**src/rtl/sweep_sequencer_if.sv**
```systemverilog
// Host and engine handshake bundle for the sweep sequencer.
// The slave modport is the sequencer's view; master is the host/engine side.
interface sweep_sequencer_if #(
  parameter int ADDR_W = 4
);
  logic              start;
  logic [ADDR_W-1:0] src;
  logic              host_we;
  logic              host_we_gated;
  logic [ADDR_W-1:0] src_q;
  logic              bf_start;
  logic              bf_done;
  logic              cd_start;
  logic              cd_done;
  logic              cd_found;
  logic [1:0]        owner;
  logic              busy;
  logic              done;
  logic              found;
  logic              timeout_err;
  logic [15:0]       run_count;

  modport slave (
    input  start, src, host_we, bf_done, cd_done, cd_found,
    output host_we_gated, src_q, bf_start, cd_start, owner, busy,
           done, found, timeout_err, run_count
  );

  modport master (
    output start, src, host_we, bf_done, cd_done, cd_found,
    input  host_we_gated, src_q, bf_start, cd_start, owner, busy,
           done, found, timeout_err, run_count
  );
endinterface

```
**src/rtl/sweep_sequencer.sv**
```systemverilog
// Sequences one arbitrage sweep: Bellman phase, then cycle-detect phase, each bounded by a phase timer.
// Kicks/owner/busy decode straight from the state register; only host_we_gated is combinational from an input.
module sweep_sequencer #(
  parameter int ADDR_W  = 4,
  parameter int TIMEOUT = 4096
) (
  input  logic               clk,
  input  logic               reset,
  sweep_sequencer_if.slave   bus
);
  localparam int                TMR_W    = $clog2(TIMEOUT);
  localparam logic [TMR_W-1:0]  TMR_LAST = TMR_W'(TIMEOUT - 1);

  typedef enum logic [2:0] {
    IDLE, BF_KICK, BF_RUN, CD_KICK, CD_RUN, FINISH
  } state_t;

  state_t              r_state,       w_state_nxt;
  logic [TMR_W-1:0]    r_timer,       w_timer_nxt;
  logic [ADDR_W-1:0]   r_src_q,       w_src_q_nxt;
  logic                r_done,        w_done_nxt;
  logic                r_found,       w_found_nxt;
  logic                r_timeout_err, w_timeout_err_nxt;
  logic [15:0]         r_run_count,   w_run_count_nxt;
  logic [1:0]          w_owner;

  always_ff @(posedge clk or negedge reset) begin
    if (!reset) begin
      r_state       <= IDLE;
      r_timer       <= '0;
      r_src_q       <= '0;
      r_done        <= 1'b0;
      r_found       <= 1'b0;
      r_timeout_err <= 1'b0;
      r_run_count   <= 16'd0;
    end else begin
      r_state       <= w_state_nxt;
      r_timer       <= w_timer_nxt;
      r_src_q       <= w_src_q_nxt;
      r_done        <= w_done_nxt;
      r_found       <= w_found_nxt;
      r_timeout_err <= w_timeout_err_nxt;
      r_run_count   <= w_run_count_nxt;
    end
  end

  always_comb begin
    w_state_nxt       = r_state;
    w_timer_nxt       = r_timer;
    w_src_q_nxt       = r_src_q;
    w_done_nxt        = r_done;
    w_found_nxt       = r_found;
    w_timeout_err_nxt = r_timeout_err;
    w_run_count_nxt   = r_run_count;
    case (r_state)
      IDLE: begin
        if (bus.start) begin
          w_src_q_nxt       = bus.src;
          w_done_nxt        = 1'b0;
          w_found_nxt       = 1'b0;
          w_timeout_err_nxt = 1'b0;
          w_state_nxt       = BF_KICK;
        end
      end
      // Done levels seen during a kick cycle are left over from the previous run.
      BF_KICK: begin
        w_timer_nxt = '0;
        w_state_nxt = BF_RUN;
      end
      BF_RUN: begin
        if (bus.bf_done) begin
          w_state_nxt = CD_KICK;
        end else if (r_timer == TMR_LAST) begin
          w_timeout_err_nxt = 1'b1;
          w_state_nxt       = FINISH;
        end else begin
          w_timer_nxt = r_timer + TMR_W'(1);
        end
      end
      CD_KICK: begin
        w_timer_nxt = '0;
        w_state_nxt = CD_RUN;
      end
      CD_RUN: begin
        if (bus.cd_done) begin
          w_found_nxt = bus.cd_found;
          w_state_nxt = FINISH;
        end else if (r_timer == TMR_LAST) begin
          w_timeout_err_nxt = 1'b1;
          w_state_nxt       = FINISH;
        end else begin
          w_timer_nxt = r_timer + TMR_W'(1);
        end
      end
      FINISH: begin
        w_done_nxt      = 1'b1;
        w_run_count_nxt = r_run_count + 16'd1;
        w_state_nxt     = IDLE;
      end
      default: w_state_nxt = IDLE;
    endcase
  end

  always_comb begin
    w_owner = 2'b00;
    case (r_state)
      BF_KICK, BF_RUN: w_owner = 2'b01;
      CD_KICK, CD_RUN: w_owner = 2'b10;
      default:         w_owner = 2'b00;
    endcase
  end

  assign bus.owner         = w_owner;
  assign bus.bf_start      = (r_state == BF_KICK);
  assign bus.cd_start      = (r_state == CD_KICK);
  assign bus.busy          = (r_state != IDLE);
  assign bus.host_we_gated = bus.host_we & (r_state == IDLE);
  assign bus.src_q         = r_src_q;
  assign bus.done          = r_done;
  assign bus.found         = r_found;
  assign bus.timeout_err   = r_timeout_err;
  assign bus.run_count     = r_run_count;
endmodule

```
**src/flat_wrapper.sv**
```systemverilog
// flat-port wrapper written by rule: the top's interface ports become plain ports
module sweep_sequencer_flat 
#(
  parameter int ADDR_W  = 4,
  parameter int TIMEOUT = 4096
)
  (clk, reset, bus_start, bus_src, bus_host_we, bus_bf_done, bus_cd_done, bus_cd_found, bus_host_we_gated, bus_src_q, bus_bf_start, bus_cd_start, bus_owner, bus_busy, bus_done, bus_found, bus_timeout_err, bus_run_count);
  sweep_sequencer_if #(.ADDR_W(ADDR_W)) bus_i ();
  input  logic clk;
  input  logic reset;
  input wire logic [$bits(bus_i.start)-1:0] bus_start;
  input wire logic [$bits(bus_i.src)-1:0] bus_src;
  input wire logic [$bits(bus_i.host_we)-1:0] bus_host_we;
  input wire logic [$bits(bus_i.bf_done)-1:0] bus_bf_done;
  input wire logic [$bits(bus_i.cd_done)-1:0] bus_cd_done;
  input wire logic [$bits(bus_i.cd_found)-1:0] bus_cd_found;
  output wire logic [$bits(bus_i.host_we_gated)-1:0] bus_host_we_gated;
  output wire logic [$bits(bus_i.src_q)-1:0] bus_src_q;
  output wire logic [$bits(bus_i.bf_start)-1:0] bus_bf_start;
  output wire logic [$bits(bus_i.cd_start)-1:0] bus_cd_start;
  output wire logic [$bits(bus_i.owner)-1:0] bus_owner;
  output wire logic [$bits(bus_i.busy)-1:0] bus_busy;
  output wire logic [$bits(bus_i.done)-1:0] bus_done;
  output wire logic [$bits(bus_i.found)-1:0] bus_found;
  output wire logic [$bits(bus_i.timeout_err)-1:0] bus_timeout_err;
  output wire logic [$bits(bus_i.run_count)-1:0] bus_run_count;
  assign bus_i.start = bus_start;
  assign bus_i.src = bus_src;
  assign bus_i.host_we = bus_host_we;
  assign bus_i.bf_done = bus_bf_done;
  assign bus_i.cd_done = bus_cd_done;
  assign bus_i.cd_found = bus_cd_found;
  assign bus_host_we_gated = bus_i.host_we_gated;
  assign bus_src_q = bus_i.src_q;
  assign bus_bf_start = bus_i.bf_start;
  assign bus_cd_start = bus_i.cd_start;
  assign bus_owner = bus_i.owner;
  assign bus_busy = bus_i.busy;
  assign bus_done = bus_i.done;
  assign bus_found = bus_i.found;
  assign bus_timeout_err = bus_i.timeout_err;
  assign bus_run_count = bus_i.run_count;
  sweep_sequencer #(.ADDR_W(ADDR_W), .TIMEOUT(TIMEOUT)) u_core (.clk(clk), .reset(reset), .bus(bus_i));
endmodule
```
**config.mk**
```make
export PLATFORM = ihp-sg13g2
export DESIGN_NAME = sweep_sequencer_flat
export DESIGN_NICKNAME = d
export VERILOG_FILES = /design/src/rtl/sweep_sequencer_if.sv /design/src/rtl/sweep_sequencer.sv /design/src/flat_wrapper.sv
export SDC_FILE = /design/constraint.sdc
export NUM_CORES = 1
export LEC_CHECK = 0
export ABC_AREA = 1
export BUFFER_PORTS_ARGS = -buffer_cell sg13g2_buf_4
export CAP_MARGIN = 20
export CORE_MARGIN = 20
export CORE_UTILIZATION = 40
export DETAILED_ROUTE_END_ITERATION = 8
export PLACE_DENSITY = 0.63
export SETUP_SLACK_MARGIN = 0.3
export SYNTH_ARGS = -nofsm -noshare
export SYNTH_HDL_FRONTEND = slang
export SYNTH_SLANG_ARGS = --single-unit
```
**constraint.sdc**
```tcl
create_clock -name clk -period 3.7 [get_ports clk]
set_input_delay 0.555 -clock clk [delete_from_list [all_inputs] [get_ports clk]]
set_output_delay 0.555 -clock clk [all_outputs]
set_load 0.01 [all_outputs]
```
==> results of run 1 <==
placed cells by master (no fill, tap or decap), drive strengths merged:
master,n
nand4,3
nand2,39
nor2b,7
inv,32
nor4,1
a22oi,1
and2,1
buf,58
nand2b,1
a21oi,9
xnor2,7
dfrbpq,38
nand3,18
nor3,17
xor2,2
a21o,2
o21ai,7
mux2,4
nor2,26
metal layers:
| layer | vias up | GRT usage [%] | wire length (um) |
|---|---|---|---|
| Metal4 | 0 | 0 | 91 |
| Metal5 | - | 0 | 0 |
| Metal1 | 841 | - | - |
| Metal3 | 13 | 7.80 | 2590 |
| Metal2 | 676 | 13.1 | 3310 |
sequential cells by signal (all words and copies together), names as in the netlist:
signal                  flops
u_core.bus.src_q            4
u_core.r_state              3
u_core.bus.timeout_err      1
u_core.bus.run_count       16
u_core.r_timer             12
u_core.bus.found            1
u_core.bus.done             1
area by class of cell:
cell class              count  share of cell area [%]
inverters                  30                    4.06
multi-input cells         145                    32.4
clock buffers               9                    3.14
clock inverters             2                   0.262
flip-flops and latches     38                    44.7
repair buffers             49                    15.4
worst max-delay path, stage by stage, from the launching register on:
cell      delay (ns)
dfrbpq_1        0.21
nand2_1         0.11
nor3_2          0.13
nand4_1         0.22
nor3_2          0.16
nand4_1         0.19
nand2_1         0.08
nand2_2         0.10
nand2_2         0.07
buf_1           0.20
nand2_1         0.09
nand2_1         0.05
worst paths after layout:
| kind | from | endpoint | slack [ns] | cells after the start |
|---|---|---|---|---|
| max | u_core.r_timer[0]$_DFFE_PN0P_ | u_core.r_timer[6]$_DFFE_PN0P_ | 1.98 | 11 |
| min | u_core.bus.run_count[15]$_DFFE_PN0P_ | u_core.bus.run_count[15]$_DFFE_PN0P_ | 0.30 | 1 |
| max reg2reg | u_core.r_timer[0]$_DFFE_PN0P_ | u_core.r_timer[6]$_DFFE_PN0P_ | 1.98 | 11 |
| min reg2reg | u_core.bus.run_count[15]$_DFFE_PN0P_ | u_core.bus.run_count[15]$_DFFE_PN0P_ | 0.30 | 1 |
| max in group asynchronous | reset | u_core.bus.run_count[8]$_DFFE_PN0P_ | 2.46 | 4 |
| min in group asynchronous | reset | u_core.r_timer[8]$_DFFE_PN0P_ | 0.54 | 1 |
power groups by stage:
| stage | logic (mW) | clock network (mW) | registers [mW] |
|---|---|---|---|
| global route | 0.400 | 0.206 | 0.709 |
| finish | 0.356 | 0.184 | 0.703 |
| detailed placement | 0.363 | 0 | 0.710 |
| global placement | 0.356 | 0 | 0.709 |
| floorplan | 0.200 | 0 | 0.711 |
| CTS | 0.364 | 0.192 | 0.704 |
kinds of logic after synthesis:
| kind of cell | count (synthesis) |
|---|---|
| simple gates | 113 |
| mux | 4 |
| buf+inv | 35 |
| xor+xnor | 9 |
| compound gates | 19 |
| flops | 38 |
through the flow:
step	std cells	util, %	hold WS (ns)	area (um^2)	worst slack (ns)
floorplan	218	-	0.277	3420	2.27
global placement	262	50.2	0.273	4020	2.05
detailed placement	262	50.2	0.287	4020	1.99
CTS	273	51.9	0.298	4160	1.95
global route	273	51.9	0.305	4160	1.72
finish	273	51.9	0.295	4160	1.98
==> reports/metrics.cfg, run 1 <==
[layout]
syn_to_final_growth_pct = 21.6
fin_nets = 284
num_antenna_cells = 0
seq_area_mm2 = 0.00186
drive_gt1_share_pct = 21.2
fill_cells = 456
multi_input_area_mm2 = 0.00135

[sta]
slew_viol_final = 0
hold_violations = 0
rsz0062_at_grt = false
drv_fanout = 0
period_needed_ns = 1.72
tns_ns = 0
setup_viol = 0
worst_pin_slew_ns = 0.368
max_slew_margin_pct = 85.3
fmaxAchievable_mhz = 580
fin_skew_ns = 0.00972
finalCritPeriodShare_pct = 46.6

[detailed_routing]
viasPerCell = 5.60
routed_wl_um = 5990
drt-initial-drc-count = 68
routedWlPerCell_um = 21.9
ant_nets = 0
dr.pass1.iters = 4
drc_errors = 0
via_count = 1530

[synth]
synth_comb_area_leader = simple AND/OR/NAND/NOR gates
synth.most_common_cell = dfrbpq_1
synth-seq-cells = 38
syn_area_mm2 = 0.00342
yosysTopAreaCell = dfrbpq_1
yosysSeqAreaShare_pct = 54.4
ys_warn_count = 1
synthMuxAreaShare_pct = 2.12
avgSynthCellArea_um2 = 15.7
syn_inst = 218
synth-simple-area-share_pct = 28.2
synth-compound-area-share_pct = 5.30
yosysTopAreaCellShare_pct = 54.4
synthTopCellsByCount = dfrbpq_1 (38), nand2_1 (36), inv_1 (29)
synth_ff_type = dfrbpq_1
synth_top_cells_by_area = dfrbpq_1 (54%), nand2_1 (7.6%), nor2_1 (5.3%)
syn_nets = 229
synth_xor_area_share_pct = 3.82
synth_cell_types = 24

[clock_tree]
cts_resized = 0
cts_max_level = 3
clk_latency_ns = 0.23
cts-root-buf = buf_4
cts.sinks = 38
cts_tree = built
cts_buffers = 9
cts_max_path_buffers = 2
postCtsSetupBuffers = 0
ctsHoldBuffers = 0
path_clk_slew_ns = 0.05

[global_route]
grt_max_degree = 9
grt_pass1_vias = 1564
grt_antenna_before_repair = 0
gr-total-overflow = 0
grt_usage_pct = 5.06
grt_pass1_wl_um = 9750

[placement]
dp_hpwl_um = 4670
io_buffer_count = 39
place.gp.congestion = 0.495

[worst_hold_path]
worstHoldPathType = flip-flop to flip-flop

[floorplanning]
pin_count = 40
coreArea_mm2 = 0.00801
num_tap_cells = 0
die-area_mm2 = 0.0175
start_util_pct = 42.7
die_h_um = 132
rows = 23
die_w_um = 132

[critical_path]
cp_max_fo = 8
critPathRequiredTime_ns = 3.80
cp_data_arrival_time_ns = 1.83
criticalPathCategory = flip-flop to flip-flop
startpoint_type = flip-flop
critPathCaptureType = flip-flop

[power]
peakVddDrop_mv = 3.89
p_sw_share_pct = 26.3
p_int_mw = 0.915
power.total_mw = 1.24
power.leakage_nw = 265
power_frac_seq_pct = 56.6
powerDensity_mw_per_mm2 = 299
clockPowerShare_pct = 14.8
p_sw_mw = 0.327
comb_power_share_pct = 28.6

[run_status]
status = completed

[job]
maxCapViolations = 0

Note: power is estimated with default switching activity, not from simulation.
==> run 2: changes to the inputs <==
Clock period 3.7 ns to 1.75 ns, I/O delays scaled along.
==> run 2 against run 1 <==
Net effect:
- critical path depth down 2
- total power up 130%
- sequential share of layout area down 2.8 points
- core utilization increased by 3.9 points
- non-clock buffer count is 24 higher
- fmax is 27% higher
- routed wire length up 6.3%
- die area did not move
- clock skew decreased by 0.0033 ns
- critical endpoint is now u_core.bus.run_count[15]$_DFFE_PN0P_
- largest power group unchanged
- highest routed layer unchanged
==> reports/metrics.cfg, run 2 (synthesis gave the netlist of run 1 again) <==
[detailed_routing]
via_count = 1584
wl_metal2_um = 3590
routedWlPerCell_um = 21.4
dr.pass1.iters = 4
viasPerCell = 5.33
drc_errors = 0
dr_wl_metal4_um = 95
routed_wl_um = 6370
ant_nets = 0
drt-initial-drc-count = 112
metal3_length_um = 2690

[placement]
place.gp.congestion = 0.493
io_buffer_count = 39
placed_cells = 269
place_ws_ns = 0.147
dp_hpwl_um = 4760

[power]
clockPowerShare_pct = 13.8
power.leakage_nw = 246
power_frac_seq_pct = 53.8
comb_power_share_pct = 32.4
power.total_mw = 2.80
powerDensity_mw_per_mm2 = 626
p_int_mw = 2.06
p_sw_share_pct = 26.6
peakVddDrop_mv = 6.94
p_sw_mw = 0.745

[sta]
rsz0062_at_grt = true
drv_fanout = 0
worst_pin_slew_ns = 0.267
max_slew_margin_pct = 89.4
setup_ws_ns = 0.392
fmaxAchievable_mhz = 737
setup_viol = 0
period_needed_ns = 1.36
hold_violations = 0
whs_ns = 0.220
finalCritPeriodShare_pct = 77.6
tns_ns = 0
fin_skew_ns = 0.00639
slew_viol_final = 0

[clock_tree]
cts.sinks = 38
cts-root-buf = buf_4
cts_max_level = 3
cts_buffers = 9
clk_latency_ns = 0.22
path_clk_slew_ns = 0.04
cts_tree = built
ctsHoldBuffers = 0
cts_max_path_buffers = 2

[floorplanning]
pin_count = 40
coreArea_mm2 = 0.00801
num_tap_cells = 0
die_h_um = 132
start_util_pct = 42.7
rows = 23
die_w_um = 132
die-area_mm2 = 0.0175

[critical_path]
startpoint_type = flip-flop
critPathRequiredTime_ns = 1.86
crit_chain = nand2_2, nor3_2, nand4_1, nor3_2, nand3_1, nor3_2, buf_8, nand3_1, xnor2_1
cp_data_arrival_time_ns = 1.47
critPathCaptureType = flip-flop
cp-startpoint = u_core.bus.run_count[1]$_DFFE_PN0P_
cp_slowest_cell = dfrbpq_2
cpMostUsedCell = nor3_2
cp_max_fo = 5
r2r_start = u_core.bus.run_count[1]$_DFFE_PN0P_
cpPeakStageDelay_ns = 0.21
criticalPathCategory = flip-flop to flip-flop

[layout]
num_antenna_cells = 0
largest_reg_flops = 16
multi_input_area_mm2 = 0.00142
final_cell_mix = buf_4 (48), dfrbpq_1 (30), inv_1 (29), buf_1 (28)
fin_nets = 308
fin_cells = 297
syn_to_final_growth_pct = 30.8
final_common_cell = buf_4
fill_cells = 459
drive_gt1_share_pct = 30.3
seq_area_mm2 = 0.00188

[worst_hold_path]
worstHoldPathType = input port to flip-flop
min_from = bus_cd_found

[global_route]
grt_antenna_before_repair = 0
grt_pass1_vias = 1684
grt_pass1_wl_um = 10100
grt_usage_pct = 5.23
gr-total-overflow = 0
grt_max_degree = 9

[run_status]
status = completed

[job]
maxCapViolations = 0

-- run 2: cell count changes in the layout (fill, tap and decap cells not counted), sizes merged --
| cell | delta |
|---|---|
| buf | +24 |
-- run 2: stage by stage --
| stage | cell area (um^2) | util [%] |
|---|---|---|
| finish | 4470 | 55.8 |
| global placement | 4070 | 50.8 |
| global route | 4470 | 55.8 |
| floorplan | 3420 | - |
| detailed placement | 4070 | 50.8 |
| CTS | 4280 | 53.4 |
-- run 2: layout make-up --
| cell class | count | share of cell area, % |
|---|---|---|
| sequential | 38 | 41.9 |
| multi-input combinational | 145 | 31.6 |
| timing repair buffer | 73 | 19.4 |
| inverter | 30 | 3.85 |
| clock buffer | 9 | 2.92 |
| clock inverter | 2 | 0.243 |
-- run 2: routing by layer --
| metal | GRT usage [%] | up-vias | share of wire (%) |
|---|---|---|---|
| Metal5 | 0 | - | 0 |
| Metal4 | 0 | 0 | 1.5 |
| Metal3 | 8.19 | 16 | 42 |
| Metal2 | 13.4 | 679 | 56 |
| Metal1 | - | 889 | - |
-- run 2: worst max-delay path, delay by kind of cell (launching register included) --
family                 cells  cell delay [ns]
XOR/XNOR                   1             0.10
flip-flops                 1             0.21
AND/OR/NAND/NOR            7             0.83
buffers and inverters      1             0.11
-- run 2: final timing paths --
path / slack (ns) / depth (start not counted) / endpoint
worst max-delay path: 0.39 / 9 / u_core.bus.run_count[15]$_DFFE_PN0P_
worst min-delay path: 0.22 / 3 / u_core.bus.found$_DFFE_PN0P_
worst max register to register: 0.39 / 9 / u_core.bus.run_count[15]$_DFFE_PN0P_
worst min register to register: 0.29 / 1 / u_core.bus.run_count[6]$_DFFE_PN0P_
max in group asynchronous: 1.09 / 3 / u_core.bus.src_q[1]$_DFFE_PN0P_
min in group asynchronous: 0.24 / 1 / u_core.r_timer[4]$_DFFE_PN0P_
-- run 2: power groups by stage --
stage / sequential [mW] / clock, mW / combinational [mW]
final: 1.51 / 0.386 / 0.907
after global routing: 1.52 / 0.437 / 1.01
after CTS: 1.49 / 0.402 / 0.856
after detailed placement: 1.50 / 0 / 0.770
after global placement: 1.50 / 0 / 0.766
after floorplan: 1.50 / 0 / 0.424
-- run 2: timing repair --
item | 4_1_cts | 5_1_grt
resized for setup | 2 | 29
setup endpoints to repair | 15 | 22
setup buffers | 5 | 12
pin swaps | 5 | 14
==> run 3: changes to the inputs <==
Settings changed: PLACE_DENSITY 0.63 to 0.65.
Clock period 1.75 ns to 1.1 ns, I/O delays scaled along.
==> run 3 against run 2 <==
Net effect:
- the run now ends with negative setup slack unresolved
- hold slack worse by 0.11 ns
- die area did not move
- combinational power grew to 2.7 times the previous value
- fmax up 4.3%
- clock-buffer cell count increased by 4
- critical path depth is the same
- cell count up 28%
- critical path type unchanged
- largest cell class unchanged
- largest power group is now combinational logic
==> reports/metrics.cfg, run 3 (synthesis gave the netlist of run 1 again) <==
[detailed_routing]
routedWlPerCell_um = 19.8
drc_errors = 0
dr_wl_metal4_um = 83
wl_metal2_um = 4440
metal3_length_um = 3010
top_layer_used = Metal4
routed_wl_um = 7530
ant_nets = 0
via_count = 1887
dr.pass1.iters = 4
viasPerCell = 4.97
drt-initial-drc-count = 97

[layout]
fill_cells = 392
fin_nets = 387
postLayoutCellArea_mm2 = 0.00546
drive_gt1_share_pct = 35.8
num_antenna_cells = 0
final_common_cell = buf_1
final_cell_mix = buf_1 (81), buf_4 (46), dfrbpq_1 (29), inv_1 (24)
largest_reg_flops = 16
syn_to_final_growth_pct = 59.7

[critical_path]
cp_data_arrival_time_ns = 1.41
path_delay_family = simple AND/OR/NAND/NOR gates
startpoint_type = flip-flop
crit_chain = inv_4, nand2_2, nor2_2, nand4_1, nor3_2, nand3_1, nor3_2, nand3_1, xnor2_1
cpPeakStageDelay_ns = 0.21
criticalPathCategory = flip-flop to flip-flop
critPathCaptureType = flip-flop
path_buf_inv = 1
critPathRequiredTime_ns = 1.21
cp_max_fo = 4
cp_slowest_cell = dfrbpq_2

[power]
peakVddDrop_mv = 7.02
power.total_mw = 5.53
power.leakage_nw = 206
powerDensity_mw_per_mm2 = 1010

[run_status]
violations = negative setup slack
status = finished with violations

[clock_tree]
cts.sinks = 38
cts-root-buf = buf_4
cts_max_level = 3
cts_buffers = 9
cts_tree = built
cts_max_path_buffers = 2
clk_latency_ns = 0.23
ctsHoldBuffers = 0
path_clk_slew_ns = 0.04

[sta]
period_needed_ns = 1.30
drv_fanout = 0
setup_ws_ns = -0.202
whs_ns = 0.108
max_slew_margin_pct = 90.5
fin_skew_ns = 0.00659
finalCritPeriodShare_pct = 118
hold_violations = 0
tns_ns = -4.03
fmaxAchievable_mhz = 768
setup_viol = 33
slew_viol_final = 0
worst_pin_slew_ns = 0.239
rsz0062_at_grt = true

[floorplanning]
die_w_um = 132
die-area_mm2 = 0.0175
die_h_um = 132
coreArea_mm2 = 0.00801
start_util_pct = 42.7
pin_count = 40
num_tap_cells = 0
rows = 23

[worst_hold_path]
worstHoldPathType = input port to flip-flop

[placement]
place_ws_ns = -0.166
dp_hpwl_um = 5220
postPlaceCellArea_mm2 = 0.00455
io_buffer_count = 39
place.gp.congestion = 0.511

[global_route]
grt_antenna_before_repair = 0
grt_usage_pct = 5.97
gr-total-overflow = 0
grt_pass1_vias = 1911
grt_pass1_wl_um = 11700
grt_max_degree = 9

[job]
maxCapViolations = 0

==> run 3: cell types whose count changed in the layout (fill, tap and decap cells not counted), sizes merged <==
cell / delta
buf: +83
==> run 3: per-stage QoR <==
step	std cells	utilization (%)
6_report	380	68.2
5_1_grt	380	68.2
4_1_cts	368	64.6
3_5_place_dp	315	56.8
3_3_place_gp	315	56.8
2_1_floorplan	218	-
==> run 3: layout make-up <==
class / instances / area (um^2) / area share, %
multi-input combinational: 145 / 1450 / 26.6
inverter: 30 / 200 / 3.65
sequential: 38 / 1880 / 34.4
clock inverter: 2 / 10.9 / 0.199
clock buffer: 13 / 160 / 2.92
timing repair buffer: 152 / 1760 / 32.2
==> run 3: routing by layer <==
metal,GRT usage (%),vias up
Metal1,-,1056
Metal2,16.4,807
Metal3,8.55,24
Metal4,0,0
Metal5,0,-
==> run 3: final timing paths <==
| check | depth (start not counted) | to | slack [ns] | from |
|---|---|---|---|---|
| max reg2reg | 9 | u_core.bus.run_count[15]$_DFFE_PN0P_ | -0.20 | u_core.r_state[1]$_DFFE_PN0P_ |
| min reg2reg | 1 | u_core.bus.run_count[15]$_DFFE_PN0P_ | 0.30 | u_core.bus.run_count[15]$_DFFE_PN0P_ |
| max in group asynchronous | 2 | u_core.r_state[0]$_DFFE_PN0P_ | 0.66 | reset |
| min in group asynchronous | 2 | u_core.bus.run_count[10]$_DFFE_PN0P_ | 0.25 | reset |
| min | 3 | u_core.bus.found$_DFFE_PN0P_ | 0.11 | bus_cd_found |
| max | 9 | u_core.bus.run_count[15]$_DFFE_PN0P_ | -0.20 | u_core.r_state[1]$_DFFE_PN0P_ |
==> run 3: worst min-delay path: cells and delay by family <==
| kind | cells | cell delay, ns |
|---|---|---|
| compound gates | 1 | 0.04 |
| buf+inv | 1 | 0.06 |
| simple gates | 1 | 0.04 |
==> run 3: timing repair <==
| item | CTS | global route |
|---|---|---|
| setup buffers | 38 | 12 |
| pin swaps | 9 | 11 |
| gates resized for setup | 36 | 32 |
| hold endpoints to repair | 0 | 0 |
| cloned | 0 | 0 |
| setup endpoints to repair | 43 | 50 |
==> run 3: power by group <==
part | switching [mW] | total [mW] | internal (mW)
Combinational | 1.07 | 2.49 | 1.42
Clock | 0.327 | 0.673 | 0.346
Sequential | 0.106 | 2.37 | 2.26
Total | 1.50 | 5.53 | 4.03
